## src/rtl/uart_prog_loader.sv

```systemverilog
// uart_prog_loader: 8N1 UART receiver that packs bytes MSB-first into words and streams them into instruction memory.
module uart_prog_loader #(
  parameter int CLKS_PER_BIT = 16,
  parameter int ADDR_WIDTH   = 12
) (
  input  logic                  clk,
  input  logic                  rst,
  input  logic                  enable_i,
  input  logic                  rx_i,
  output logic                  ready_o,
  output logic                  mem_we_o,
  output logic [ADDR_WIDTH-1:0] mem_addr_o,
  output logic [31:0]           mem_wdata_o,
  output logic                  done_o,
  output logic                  frame_err_o,
  output logic                  ovf_o,
  output logic [ADDR_WIDTH:0]   word_count_o
);
  localparam int CW = $clog2(CLKS_PER_BIT);
  localparam logic [CW-1:0] HALF = CW'(CLKS_PER_BIT / 2 - 1);
  localparam logic [CW-1:0] FULL = CW'(CLKS_PER_BIT - 1);
  localparam logic [31:0] MARKER = 32'h0000_0FFF;
  typedef enum logic [1:0] {R_IDLE, R_START, R_DATA, R_STOP} rx_state_t;
  typedef enum logic [1:0] {L_IDLE, L_LOAD, L_DONE} ld_state_t;
  logic                  rx_meta_q, rx_q;
  rx_state_t             rs_q;
  logic [CW-1:0]         cnt_q;
  logic [2:0]            bit_q;
  logic [7:0]            byte_q;
  logic                  byte_valid_q, stop_err_q;
  ld_state_t             ls_q;
  logic [1:0]            idx_q;
  logic [23:0]           word_q;
  logic [31:0]           word_d;
  logic                  we_q, done_q, ferr_q, ovf_q;
  logic [ADDR_WIDTH-1:0] addr_q;
  logic [31:0]           wdata_q;
  logic [ADDR_WIDTH:0]   wc_q;
  always_ff @(posedge clk or posedge rst)
    if (rst) {rx_meta_q, rx_q} <= 2'b11;
    else {rx_meta_q, rx_q} <= {rx_i, rx_meta_q};
  always_ff @(posedge clk or posedge rst)
    if (rst) begin
      rs_q         <= R_IDLE;
      cnt_q        <= '0;
      bit_q        <= '0;
      byte_q       <= '0;
      byte_valid_q <= 1'b0;
      stop_err_q   <= 1'b0;
    end else begin
      byte_valid_q <= 1'b0;
      stop_err_q   <= 1'b0;
      case (rs_q)
        R_IDLE: begin
          cnt_q <= '0;
          if (!rx_q) rs_q <= R_START;
        end
        R_START:
          if (cnt_q == HALF) begin
            cnt_q <= '0;
            bit_q <= '0;
            rs_q  <= rx_q ? R_IDLE : R_DATA;
          end else cnt_q <= cnt_q + 1'b1;
        R_DATA:
          if (cnt_q == FULL) begin
            cnt_q  <= '0;
            byte_q <= {rx_q, byte_q[7:1]};
            bit_q  <= bit_q + 1'b1;
            if (bit_q == 3'd7) rs_q <= R_STOP;
          end else cnt_q <= cnt_q + 1'b1;
        R_STOP:
          if (cnt_q == FULL) begin
            cnt_q        <= '0;
            byte_valid_q <= rx_q;
            stop_err_q   <= !rx_q;
            rs_q         <= R_IDLE;
          end else cnt_q <= cnt_q + 1'b1;
      endcase
    end
  always_comb word_d = {word_q, byte_q};
  // Abort on enable fall takes priority over a byte completing in the same cycle.
  always_ff @(posedge clk or posedge rst)
    if (rst) begin
      ls_q    <= L_IDLE;
      idx_q   <= '0;
      word_q  <= '0;
      we_q    <= 1'b0;
      addr_q  <= '0;
      wdata_q <= '0;
      wc_q    <= '0;
      done_q  <= 1'b0;
      ferr_q  <= 1'b0;
      ovf_q   <= 1'b0;
    end else begin
      we_q <= 1'b0;
      if (stop_err_q) ferr_q <= 1'b1;
      case (ls_q)
        L_IDLE:
          if (enable_i) begin
            ls_q   <= L_LOAD;
            idx_q  <= '0;
            word_q <= '0;
            wc_q   <= '0;
            done_q <= 1'b0;
            ferr_q <= 1'b0;
            ovf_q  <= 1'b0;
          end
        L_LOAD:
          if (!enable_i) ls_q <= L_IDLE;
          else if (byte_valid_q) begin
            word_q <= word_d[23:0];
            idx_q  <= idx_q + 1'b1;
            if (idx_q == 2'd3) begin
              if (word_d == MARKER) begin
                done_q <= 1'b1;
                ls_q   <= L_DONE;
              end else begin
                we_q    <= 1'b1;
                addr_q  <= wc_q[ADDR_WIDTH-1:0];
                wdata_q <= word_d;
                wc_q    <= wc_q + 1'b1;
                if (&wc_q[ADDR_WIDTH-1:0]) begin
                  done_q <= 1'b1;
                  ovf_q  <= 1'b1;
                  ls_q   <= L_DONE;
                end
              end
            end
          end
        L_DONE: if (!enable_i) ls_q <= L_IDLE;
        default: ls_q <= L_IDLE;
      endcase
    end
  assign ready_o      = ls_q == L_LOAD;
  assign mem_we_o     = we_q;
  assign mem_addr_o   = addr_q;
  assign mem_wdata_o  = wdata_q;
  assign done_o       = done_q;
  assign frame_err_o  = ferr_q;
  assign ovf_o        = ovf_q;
  assign word_count_o = wc_q;
endmodule

```

## config.mk

```make
export PLATFORM = ihp-sg13g2
export DESIGN_NAME = uart_prog_loader
export DESIGN_NICKNAME = d
export VERILOG_FILES = /design/src/rtl/uart_prog_loader.sv
export SDC_FILE = /design/constraint.sdc
export NUM_CORES = 1
export LEC_CHECK = 0
export ABC_AREA = 1
export BUFFER_PORTS_ARGS = -buffer_cell sg13g2_buf_2
export CORE_MARGIN = 20
export CORE_UTILIZATION = 45
export CTS_CLUSTER_SIZE = 7
export DETAILED_ROUTE_END_ITERATION = 8
export PLACE_DENSITY = 0.75
export SYNTH_ARGS = -nofsm -noshare
export SYNTH_HDL_FRONTEND = slang
export SYNTH_SLANG_ARGS = --single-unit
```

## constraint.sdc

```tcl
create_clock -name clk -period 2.8 [get_ports clk]
set_input_delay 0.42 -clock clk [delete_from_list [all_inputs] [get_ports clk]]
set_output_delay 0.42 -clock clk [all_outputs]
set_load 0.005 [all_outputs]
```

* Word-level counts from Yosys, hierarchy flattened
Index checks and enable logic that the tools add are counted.
Word-level totals: register bits 110, input bits 4, output and inout port bits 62, word-level logic and storage cells 124
Operators by class: add/sub/neg operators 4, equality and inequality tests 26, muxes and demuxes 59, bitwise gates (word level) 1, reduce and logical (&&, ||, !) cells 16
Operators by type and width (count):
- 24-bit two-way mux | 3
- 13-bit two-way mux | 5
- 24-bit case mux with 2 select lines | 1
- 32-bit by 12-bit == test with 1-bit output, second input constant | 1
- 2-bit two-way mux | 16
- 13-bit case mux with 2 select lines | 1
- 1-bit two-way mux | 22
- 2-bit inequality test, second input constant | 9
- 5-bit AND reduction | 3
- 13-bit by 1-bit adder with 13-bit output, second input constant | 1
- 4-bit case mux with 3 select lines | 1
- 12-bit AND reduction | 1
- 6-bit AND reduction | 2
- 2-bit == test, second input constant | 4
- 4-bit two-way mux | 2
- 2-bit case mux with 4 select lines | 1
- 7-bit AND reduction | 1
- 3-bit two-way mux | 2
- 2-bit by 1-bit inequality test with 1-bit output, second input constant | 3
- 3-bit by 2-bit inequality test with 1-bit output, second input constant | 2
- 2-bit case mux with 3 select lines | 1
- 3-bit case mux with 2 select lines | 1
- 4-bit by 1-bit adder with 4-bit output, second input constant | 1
- 2-bit by 1-bit == test with 1-bit output, second input constant | 2
- 17 further kinds | 20

* Depth between registers and ports, before layout
Gate-level depths: netlist (run 1).
depth in word-level cells 7, depth in mapped cells 13, gate-level depth less buffers 12

* Worst setup path after synthesis (run 1)
No wires, ideal clock.
path type input -> register, start input port enable_i, end register addr_q[0] (netlist: mem_addr_o[0]), library setup time 127 ps, arrival time 1188 ps, required time 2673 ps, slack 1485 ps, stages 11, path buffers 3, cell sequence inv_2 nor2_1 o21ai_1 buf_4 nor2_2 nand2_2 nand2_2 nand2_2 buf_8 buf_8 o21ai_1
On the way: cells in the longest elaborated chain, start to end 1
RTL lines:
- start: declaration | RTL line 8 | input logic enable_i,
- 5-bit AND reduction (no source line)
- end signal: assignment | RTL line 119 | addr_q <= wc_q[ADDR_WIDTH-1:0];
- end: declaration | RTL line 36 | logic [ADDR_WIDTH-1:0] addr_q;
Every way passes these cells. A chain may end at the register's enable or synchronous reset.

* Final worst setup path (run 1)
start register ls_q[0], end register wdata_q[1] (netlist: mem_wdata_o[1])
On the way: cells in the longest elaborated chain, start to end 2
RTL lines:
- start: declaration | RTL line 31 | ld_state_t ls_q;
- start signal: assignment | RTL line 84 | ls_q <= L_IDLE;
- start signal: assignment | RTL line 100 | ls_q <= L_LOAD;
- start signal: assignment | RTL line 109 | if (!enable_i) ls_q <= L_IDLE;
- 2-bit by 1-bit == test with 1-bit output | RTL line 97 | case (ls_q)
- 5-bit AND reduction (no source line)
- end signal: assignment | RTL line 120 | wdata_q <= word_d;
- end: declaration | RTL line 37 | logic [31:0] wdata_q;
Every way passes these cells.

==> results of run 1 <==
cell type report:
class	instances	area [sq um]	area share (%)
repair buffers	109	909.0	9.433
clock inverters	2	10.89	0.1130
flip-flops and latches	110	5389	55.92
multi-input cells	309	2555	26.51
inverters	68	381.0	3.954
clock buffers	17	391.9	4.067
cell families (layout without fill, tap and decap cells):
group                     count (synthesis)  in the layout  share of synthesized area (%)
buffers and inverters                    85            196                          7.909
AOI/OAI and AO/OA                       110            110                          11.67
DFF                                     110            110                          62.47
and+or+nand+nor                         198            198                          17.77
xor gates and xnor gates                  1              1                         0.1683
per-stage QoR:
stage | power [uW] | setup slack [ns]
3_5_place_dp | 3041 | 0.8952
3_3_place_gp | 3019 | 0.9674
4_1_cts | 3822 | 1.119
5_1_grt | 3958 | 0.9400
6_report | 3800 | 1.114
2_1_floorplan | 2924 | 0.2836
synth_stat cells (2+ instances only):
cell type	count	area share [%]
nor2b_1	3	0.32
inv_1	62	3.9
inv_2	6	0.50
buf_2	4	0.42
buf_8	10	2.7
nand2_1	128	11
buf_1	2	0.17
nand4_1	4	0.50
o21ai_1	90	9.5
nor2_2	4	0.50
nor4_1	2	0.25
dfrbpq_1	110	62
nor3_1	5	0.53
nand2_2	5	0.63
nor2_1	34	2.9
a21o_1	2	0.29
a21oi_1	17	1.8
nand3_1	11	1.2
registers in the layout (all words and copies together), names as in the netlist, 2 cells and up:
register,cells
ls_q,2
rs_q,2
word_count_o,13
idx_q,2
mem_wdata_o,32
bit_q,3
word_q,24
mem_addr_o,12
cnt_q,4
byte_q,8
critical path, cell delays in order (launching register included):
cell,delay (ns)
dfrbpq_1,0.20
inv_2,0.05
o21ai_1,0.13
buf_1,0.19
nor2_2,0.11
nand2_2,0.05
nand2_2,0.08
nand2_2,0.07
buf_1,0.17
buf_1,0.18
buf_1,0.18
nand2_1,0.08
o21ai_1,0.05
power groups by stage:
| stage | registers (uW) | logic, uW | clock network, uW |
|---|---|---|---|
| after floorplan | 2440 | 481 | 0 |
| after global placement | 2440 | 576 | 0 |
| after global routing | 2430 | 674 | 850 |
| after CTS | 2420 | 600 | 799 |
| after detailed placement | 2450 | 595 | 0 |
| final | 2420 | 595 | 782 |
routing by layer:
metal | vias up | global-route usage (%) | share of wire [%]
Metal1 | 1919 | - | -
Metal2 | 1584 | 16.22 | 57
Metal3 | 36 | 9.130 | 42
Metal4 | 0 | 0 | 1.0
Metal5 | - | 0 | 0
how the worst min path moves through the flow:
stage                              startpoint                   to  slack (ns)  depth (start not counted)
final                                    rx_i  rx_meta_q$_DFF_PP1_        0.19                          2
after global routing                     rx_i  rx_meta_q$_DFF_PP1_        0.16                          2
after CTS                                rx_i  rx_meta_q$_DFF_PP1_        0.17                          2
after detailed placement  rx_meta_q$_DFF_PP1_       rx_q$_DFF_PP1_        0.19                          0
after global placement    rx_meta_q$_DFF_PP1_       rx_q$_DFF_PP1_        0.19                          0
after floorplan           rx_meta_q$_DFF_PP1_       rx_q$_DFF_PP1_        0.18                          0
==> impl_metrics.tcl, run 1 <==
set metrics [dict create \
    power.share.sequential_pct 63.8 \
    power.switching_uw 814.9 \
    synthCells 504 \
    route.metal4.wl_microns 144 \
    rr_startpoint "ls_q[0]$_DFFE_PP0P_" \
    drv_cap 0 \
    worst_ir_drop_vdd_mv 4.425 \
    clk_path_buf_depth 2 \
    drive_above_1_share_pct 15.77 \
    grt_max_degree 17 \
    track_usage_pct 6.134 \
    setup.worst_path.end "mem_wdata_o[1]$_DFFE_PP0P_" \
    cp-start-kind "register" \
    power_density_nw_per_um2 394.3 \
    cp-end-kind "register" \
    fin_cells 615 \
    reg2reg_depth 12 \
    critical_path_class "reg2reg" \
    metal3_length_mm 5.921 \
    final_cell_mix "nand2_1, dfrbpq_1, o21ai_1" \
    post-route-drc-count 0 \
    worst-endpoint-arrival_ns 1.89 \
    drv_fanout 1 \
    cts_post_setup_buffers_inserted 0 \
    ant_nets 0 \
    max_slew.worst_pin.slew_ns 0.2346 \
    post-route-util_pct 52.69 \
    wl_metal2_mm 7.936 \
    clock_latency_ns 0.34 \
    yosysSeqAreaShare_pct 62.47 \
    fmax_mhz 593.1 \
    n_fill_cell 1047 \
    vias 3539 \
    core_sq_um 18290 \
    nets 619 \
    placed_area_sq_um 9233 \
    cts_buffers 17 \
    wire_per_inst_microns 22.77 \
    die_y_microns 178.5 \
    hold-worst-slack_ns 0.1883 \
    first_pass_iters 4 \
    dieArea_sq_um 31840 \
    min_period_ns 1.686 \
    final_common_cell "nand2_1" \
    areaGrowthSynthToFinish_pct 11.72 \
    synth_nets 508 \
    p_comb_share_pct 15.7 \
    grt_pass1_wl_mm 22.38 \
    final_hold_viol_count 0 \
    r2r_setup_slack_ns 1.11 \
    swShare_pct 21.45 \
    yosys_warnings 1 \
    finClkSkew_ns 0.003141 \
    place.gp.congestion 0.4722 \
    synth_cell_types 23 \
    post-route-period-util_pct 60.21 \
    worstPathRequired_ns 3.01 \
    post_cts_resized 0 \
    drtIter0Drc 149 \
    maxSlewHeadroom_pct 90.65 \
    setup-violations-final 0 \
    violations "fanout limit" \
    synth_area_sq_um 8626 \
    avgSynthCellArea_sq_um 17.11 \
    placed_cells 596 \
    htree_num_levels 4 \
    io_pins 66 \
    clockRootBuffer "buf_4" \
    clk_pin_slew_ns 0.04 \
    hold_path_class "in2reg" \
    pwr-share-clk_pct 20.6 \
    synth_seq_cells 110 \
    critPathMaxFanout 8 \
    cts_hold_buf 0 \
    status "complete, but fails checks" \
    cts.sinks 110 \
    wl_mm 14.00 \
    leakagePower_uw 0.5838 \
    dp_hpwl_mm 11.09 \
    rsz0062_at_grt "false" \
    antenna_found_initial 0 \
    diodes 0 \
    cts_tree "done" \
    maxSlewViolCount 0 \
    grt_pass1_vias 3687 \
    tap_cells 0 \
    setup_tns_ns 0 \
    vias_per_cell 5.754 \
    design_area_sq_um 9636 \
    die_w_microns 178.5 \
    p_int_uw 2984 \
    port_buffers 65 \
    initial_utilization_pct 47.16 \
    grt_overflow_total 0 \
    synth_top_flop_cell "dfrbpq_1" \
    r2r_end "mem_wdata_o[1]$_DFFE_PP0P_" \
    rows 35 \
    startpoint "ls_q[0]$_DFFE_PP0P_" \
]
No activity file was read; power rests on OpenSTA's default activity.
==> run 2, diff against run 1 <==
==> constraint.sdc (replaced) <==
create_clock -name clk -period 1.6 [get_ports clk]
set_input_delay 0.24 -clock clk [delete_from_list [all_inputs] [get_ports clk]]
set_output_delay 0.24 -clock clk [all_outputs]
set_load 0.005 [all_outputs]
==> run 2 against run 1 <==
Effect of this change:
- the flow still finishes with violations (fanout limit)
- sequential power increased by 75%
- via count increased by 2.8%
- clock power is 75% higher
- power increased by 76%
- global-route usage up 0.078 points
- clock skew up 0.0017 ns
- die area unchanged
==> impl_metrics.tcl, run 2 (synthesized netlist as in run 1, its figures left out) <==
set metrics [dict create \
    post-route-drc-count 0 \
    r2r_end "mem_addr_o[11]$_DFFE_PP0P_" \
    maxSlewViolCount 0 \
    initial_utilization_pct 47.16 \
    die_y_microns 178.5 \
    rows 35 \
    setup-violations-final 0 \
    fin_total_pwr_uw 6689 \
    largest_register_ffs 32 \
    wl_mm 14.16 \
    clock_latency_ns 0.34 \
    leakagePower_uw 0.5824 \
    clk_pin_slew_ns 0.04 \
    grt_pass1_vias 3728 \
    violations "fanout limit" \
    grt_pass1_wl_mm 22.76 \
    cts_post_setup_buffers_inserted 0 \
    post-route-period-util_pct 88.68 \
    fmax_mhz 704.8 \
    clockRootBuffer "buf_4" \
    dp_hpwl_mm 11.34 \
    post_cts_resized 0 \
    final_cell_mix "nand2_1, dfrbpq_1, o21ai_1" \
    vias 3637 \
    wire_per_inst_microns 22.66 \
    track_usage_pct 6.212 \
    min_to "ls_q[1]$_DFFE_PP0P_" \
    core_sq_um 18290 \
    ant_nets 0 \
    nets 629 \
    reg2reg_depth 13 \
    n_fill_cell 1018 \
    hold_path_class "in2reg" \
    tap_cells 0 \
    io_pins 66 \
    cts_buffers 17 \
    setup_tns_ns 0 \
    cts_tree "done" \
    final_hold_viol_count 0 \
    drtIter0Drc 123 \
    worst-endpoint-arrival_ns 1.63 \
    vias_per_cell 5.819 \
    status "complete, but fails checks" \
    max_slew.worst_pin.slew_ns 0.2253 \
    hp-start "enable_i" \
    power_density_nw_per_um2 686.7 \
    maxSlewHeadroom_pct 91.01 \
    hold-worst-slack_ns 0.1915 \
    port_buffers 65 \
    antenna_found_initial 0 \
    worstPathRequired_ns 1.81 \
    die_w_microns 178.5 \
    htree_num_levels 4 \
    place.gp.congestion 0.4762 \
    clk_path_buf_depth 2 \
    cp-end-kind "register" \
    final_common_cell "nand2_1" \
    first_pass_iters 4 \
    critical_path_class "reg2reg" \
    critPathMaxFanout 8 \
    finClkSkew_ns 0.004881 \
    dieArea_sq_um 31840 \
    grt_overflow_total 0 \
    grt_max_degree 17 \
    drv_fanout 1 \
    drive_above_1_share_pct 16.32 \
    rr_startpoint "word_q[4]$_DFFE_PP0P_" \
    rsz0062_at_grt "false" \
    r2r_setup_slack_ns 0.18 \
    cts.sinks 110 \
    min_period_ns 1.419 \
    post-route-util_pct 53.26 \
    holdPathStages 5 \
    worst_ir_drop_vdd_mv 6.054 \
    diodes 0 \
    cp-start-kind "register" \
    drv_cap 0 \
    areaGrowthSynthToFinish_pct 12.94 \
]
[run 2: repair_timing]
action                                  4_1_cts  5_1_grt
endpoints found under the setup margin        0        0
hold buffers                                  1        0
hold endpoints to repair                      1        0
[run 2: per-layer routing]
layer / wire length [microns] / vias up / track usage [%]
Metal1: - / 1942 / -
Metal2: 7830 / 1639 / 16.36
Metal3: 6090 / 56 / 9.296
Metal4: 241 / 0 / 0
Metal5: 0 / - / 0
[run 2: per-stage QoR]
| stage | setup slack (ns) | cell area [sq um] | std cells |
|---|---|---|---|
| 3_5_place_dp | 0.1455 | 9322 | 605 |
| 5_1_grt | 0.04500 | 9742 | 625 |
| 6_report | 0.1811 | 9742 | 625 |
| 2_1_floorplan | 0.1887 | 8627 | 504 |
| 3_3_place_gp | 0.2276 | 9322 | 605 |
| 4_1_cts | 0.1810 | 9742 | 625 |
[run 2: cell type report]
class,count,area [sq um],share of cell area [%]
clock buffers,17,391.9,4.023
clock inverters,2,10.89,0.1118
inverters,68,382.8,3.930
multi-input cells,309,2555,26.22
flip-flops and latches,110,5389,55.32
repair buffers,119,1012,10.39
[run 2: critical path: stages (launching register included)]
cell	delay, ns
dfrbpq_1	0.19
inv_2	0.05
nand2_1	0.06
nor2_1	0.10
nand2_1	0.08
nor2_1	0.10
nand2_2	0.10
nand2_2	0.04
nand2_2	0.05
nand2_2	0.08
buf_1	0.14
buf_1	0.17
nand2_1	0.08
o21ai_1	0.05
[run 2: worst max path at each step]
stage	startpoint	end	slack, ns	cells past startpoint
CTS	word_q[4]$_DFFE_PP0P_	mem_addr_o[11]$_DFFE_PP0P_	0.18	13
global route	word_q[4]$_DFFE_PP0P_	mem_addr_o[11]$_DFFE_PP0P_	0.04	13
detailed placement	enable_i	mem_addr_o[10]$_DFFE_PP0P_	0.15	11
floorplan	rst	bit_q[0]$_DFFE_PP0P_	0.19	1
global placement	enable_i	mem_addr_o[11]$_DFFE_PP0P_	0.23	11
finish	word_q[4]$_DFFE_PP0P_	mem_addr_o[11]$_DFFE_PP0P_	0.18	13
[run 2: power by group]
group          switching, uW  internal, uW
registers                123          4120
logic                    703           379
clock network            609           759
==> run 3, diff against run 2 <==
--- a/config.mk
+++ b/config.mk
@@ -11,7 +11,8 @@
 export CORE_UTILIZATION = 45
 export CTS_CLUSTER_SIZE = 7
 export DETAILED_ROUTE_END_ITERATION = 8
-export PLACE_DENSITY = 0.75
+export MAX_ROUTING_LAYER = Metal4
+export PLACE_DENSITY = 0.77
 export SYNTH_ARGS = -nofsm -noshare
 export SYNTH_HDL_FRONTEND = slang
 export SYNTH_SLANG_ARGS = --single-unit
==> constraint.sdc (replaced) <==
create_clock -name clk -period 1.3 [get_ports clk]
set_input_delay 0.195 -clock clk [delete_from_list [all_inputs] [get_ports clk]]
set_output_delay 0.195 -clock clk [all_outputs]
set_load 0.005 [all_outputs]
==> run 3 against run 2 <==
Effect of this change:
- largest power group unchanged
- clock skew decreased by 0.00069 ns
- via count increased by 1.8%
- maximum frequency increased by 17%
- wire length increased by 2.2%
- combinational power increased by 52%
- sequential power increased by 23%
- count of clock-buffer cells in the layout unchanged
- the flow still finishes with violations (fanout limit)
- cell count increased by 4.3%
- critical path type unchanged
- first-iteration DRC count increased by 29%
==> impl_metrics.tcl, run 3 (synthesized netlist as in run 1, its figures left out) <==
set metrics [dict create \
    power_density_nw_per_um2 841.4 \
    critical_path_class "reg2reg" \
    hold_path_class "in2async" \
    clk_pin_slew_ns 0.04 \
    drv_fanout 1 \
    worst-endpoint-arrival_ns 1.43 \
    vias_per_cell 5.679 \
    rows 35 \
    grt_overflow_total 0 \
    io_pins 66 \
    dieArea_sq_um 31840 \
    reg2reg_depth 13 \
    cp_num_buf_inv 3 \
    port_buffers 65 \
    max_slew.worst_pin.slew_ns 0.2274 \
    cp_common_cell "nand2_2" \
    cts.sinks 110 \
    core_sq_um 18290 \
    final_cell_mix "nand2_1, dfrbpq_1, o21ai_1" \
    final_hold_viol_count 0 \
    post-route-drc-count 0 \
    maxSlewHeadroom_pct 90.93 \
    cp_slowest_stage_delay_ns 0.18 \
    cpMaxStageDelayCell "dfrbpq_1" \
    fmax_mhz 821.3 \
    drv_cap 0 \
    wl_mm 14.48 \
    grt_pass1_wl_mm 23.04 \
    htree_num_levels 4 \
    place.gp.congestion 0.5774 \
    grt_max_degree 17 \
    first_pass_iters 4 \
    min_period_ns 1.218 \
    drtIter0Drc 159 \
    clockRootBuffer "buf_4" \
    finClkSkew_ns 0.004193 \
    setup-violations-final 0 \
    rsz0062_at_grt "true" \
    nets 656 \
    cts_buffers 17 \
    worstPathRequired_ns 1.51 \
    cts_tree "done" \
    placed_cells 620 \
    grt_pass1_vias 3809 \
    hold-worst-slack_ns 0.07801 \
    critPathMaxFanout 8 \
    areaGrowthSynthToFinish_pct 17.82 \
    worst_ir_drop_vdd_mv 27.14 \
    design_area_sq_um 10160 \
    antenna_found_initial 0 \
    tap_cells 0 \
    n_fill_cell 984 \
    fin_cells 652 \
    rr_startpoint "word_q[23]$_DFFE_PP0P_" \
    die_w_microns 178.5 \
    clk_path_buf_depth 2 \
    cp-start-kind "register" \
    placed_area_sq_um 9558 \
    clock_latency_ns 0.34 \
    wire_per_inst_microns 22.20 \
    initial_utilization_pct 47.16 \
    r2r_end "mem_wdata_o[21]$_DFFE_PP0P_" \
    cp-end-kind "register" \
    track_usage_pct 8.624 \
    drive_above_1_share_pct 22.85 \
    final_common_cell "nand2_1" \
    dp_hpwl_mm 11.22 \
    ant_nets 0 \
    violations "fanout limit" \
    startpoint "word_q[23]$_DFFE_PP0P_" \
    die_y_microns 178.5 \
    worstPathCellList "inv_1, nand2_2, nor2_2, nand2_1, nor2_2, nand2_2, nand2_2, nand2_2, nand2_2, buf_2, buf_2, nand2_1, o21ai_1" \
    maxSlewViolCount 0 \
    r2r_setup_slack_ns 0.08 \
    largest_register_ffs 32 \
    diodes 0 \
    leakagePower_uw 0.5672 \
    critical_path.top_delay_family "simple AND/OR/NAND/NOR gates" \
    vias 3703 \
    post-route-period-util_pct 93.66 \
    status "complete, but fails checks" \
]
-- run 3: metrics by stage --
stage | power, uW | util (%) | worst slack (ns) | setup TNS, ns
global route | 8908 | 55.57 | -0.01417 | -0.09527
detailed placement | 6798 | 52.26 | -0.05246 | -0.2669
finish | 8551 | 55.57 | 0.08243 | 0
global placement | 6741 | 52.26 | 0.009385 | 0
CTS | 8492 | 54.61 | 0.03654 | 0
floorplan | 6279 | - | 0.1965 | 0
-- run 3: power breakdown --
group / internal, uW / switching, uW
sequential: 5070 / 134
clock: 934 / 768
combinational: 705 / 939
total: 6710 / 1840
-- run 3: cell type report --
type / instances / area [sq um] / area share (%)
multi-input cells: 309 / 2604 / 25.62
inverters: 68 / 399.2 / 3.928
repair buffers: 146 / 1364 / 13.43
flip-flops and latches: 110 / 5392 / 53.06
clock inverters: 2 / 10.89 / 0.1071
clock buffers: 17 / 391.9 / 3.856
-- run 3: what timing repair did --
item | CTS | global route
endpoints found under the hold margin | 1 | 0
setup buffers | 1 | 11
setup endpoints to repair | 6 | 62
hold buffers | 1 | 0
resized for setup | 1 | 33
pin swaps | 1 | 6
-- run 3: worst max path at each step --
stage | cells after the start | slack [ns] | endpoint
4_1_cts | 12 | 0.04 | mem_wdata_o[7]$_DFFE_PP0P_
3_5_place_dp | 8 | -0.05 | word_q[2]$_DFFE_PP0P_
6_report | 13 | 0.08 | mem_wdata_o[21]$_DFFE_PP0P_
3_3_place_gp | 8 | 0.009 | word_q[4]$_DFFE_PP0P_
5_1_grt | 13 | -0.01 | mem_wdata_o[17]$_DFFE_PP0P_
2_1_floorplan | 11 | 0.20 | mem_addr_o[0]$_DFFE_PP0P_
-- run 3: layer usage --
layer / part of all wire [%] / GRT usage, % / up-vias / wire (microns)
Metal4: 2.6 / 0.05727 / 0 / 373
Metal5: 0 / - / - / 0
Metal3: 41 / 9.141 / 55 / 5960
Metal2: 56 / 16.52 / 1657 / 8143
Metal1: - / - / 1991 / -
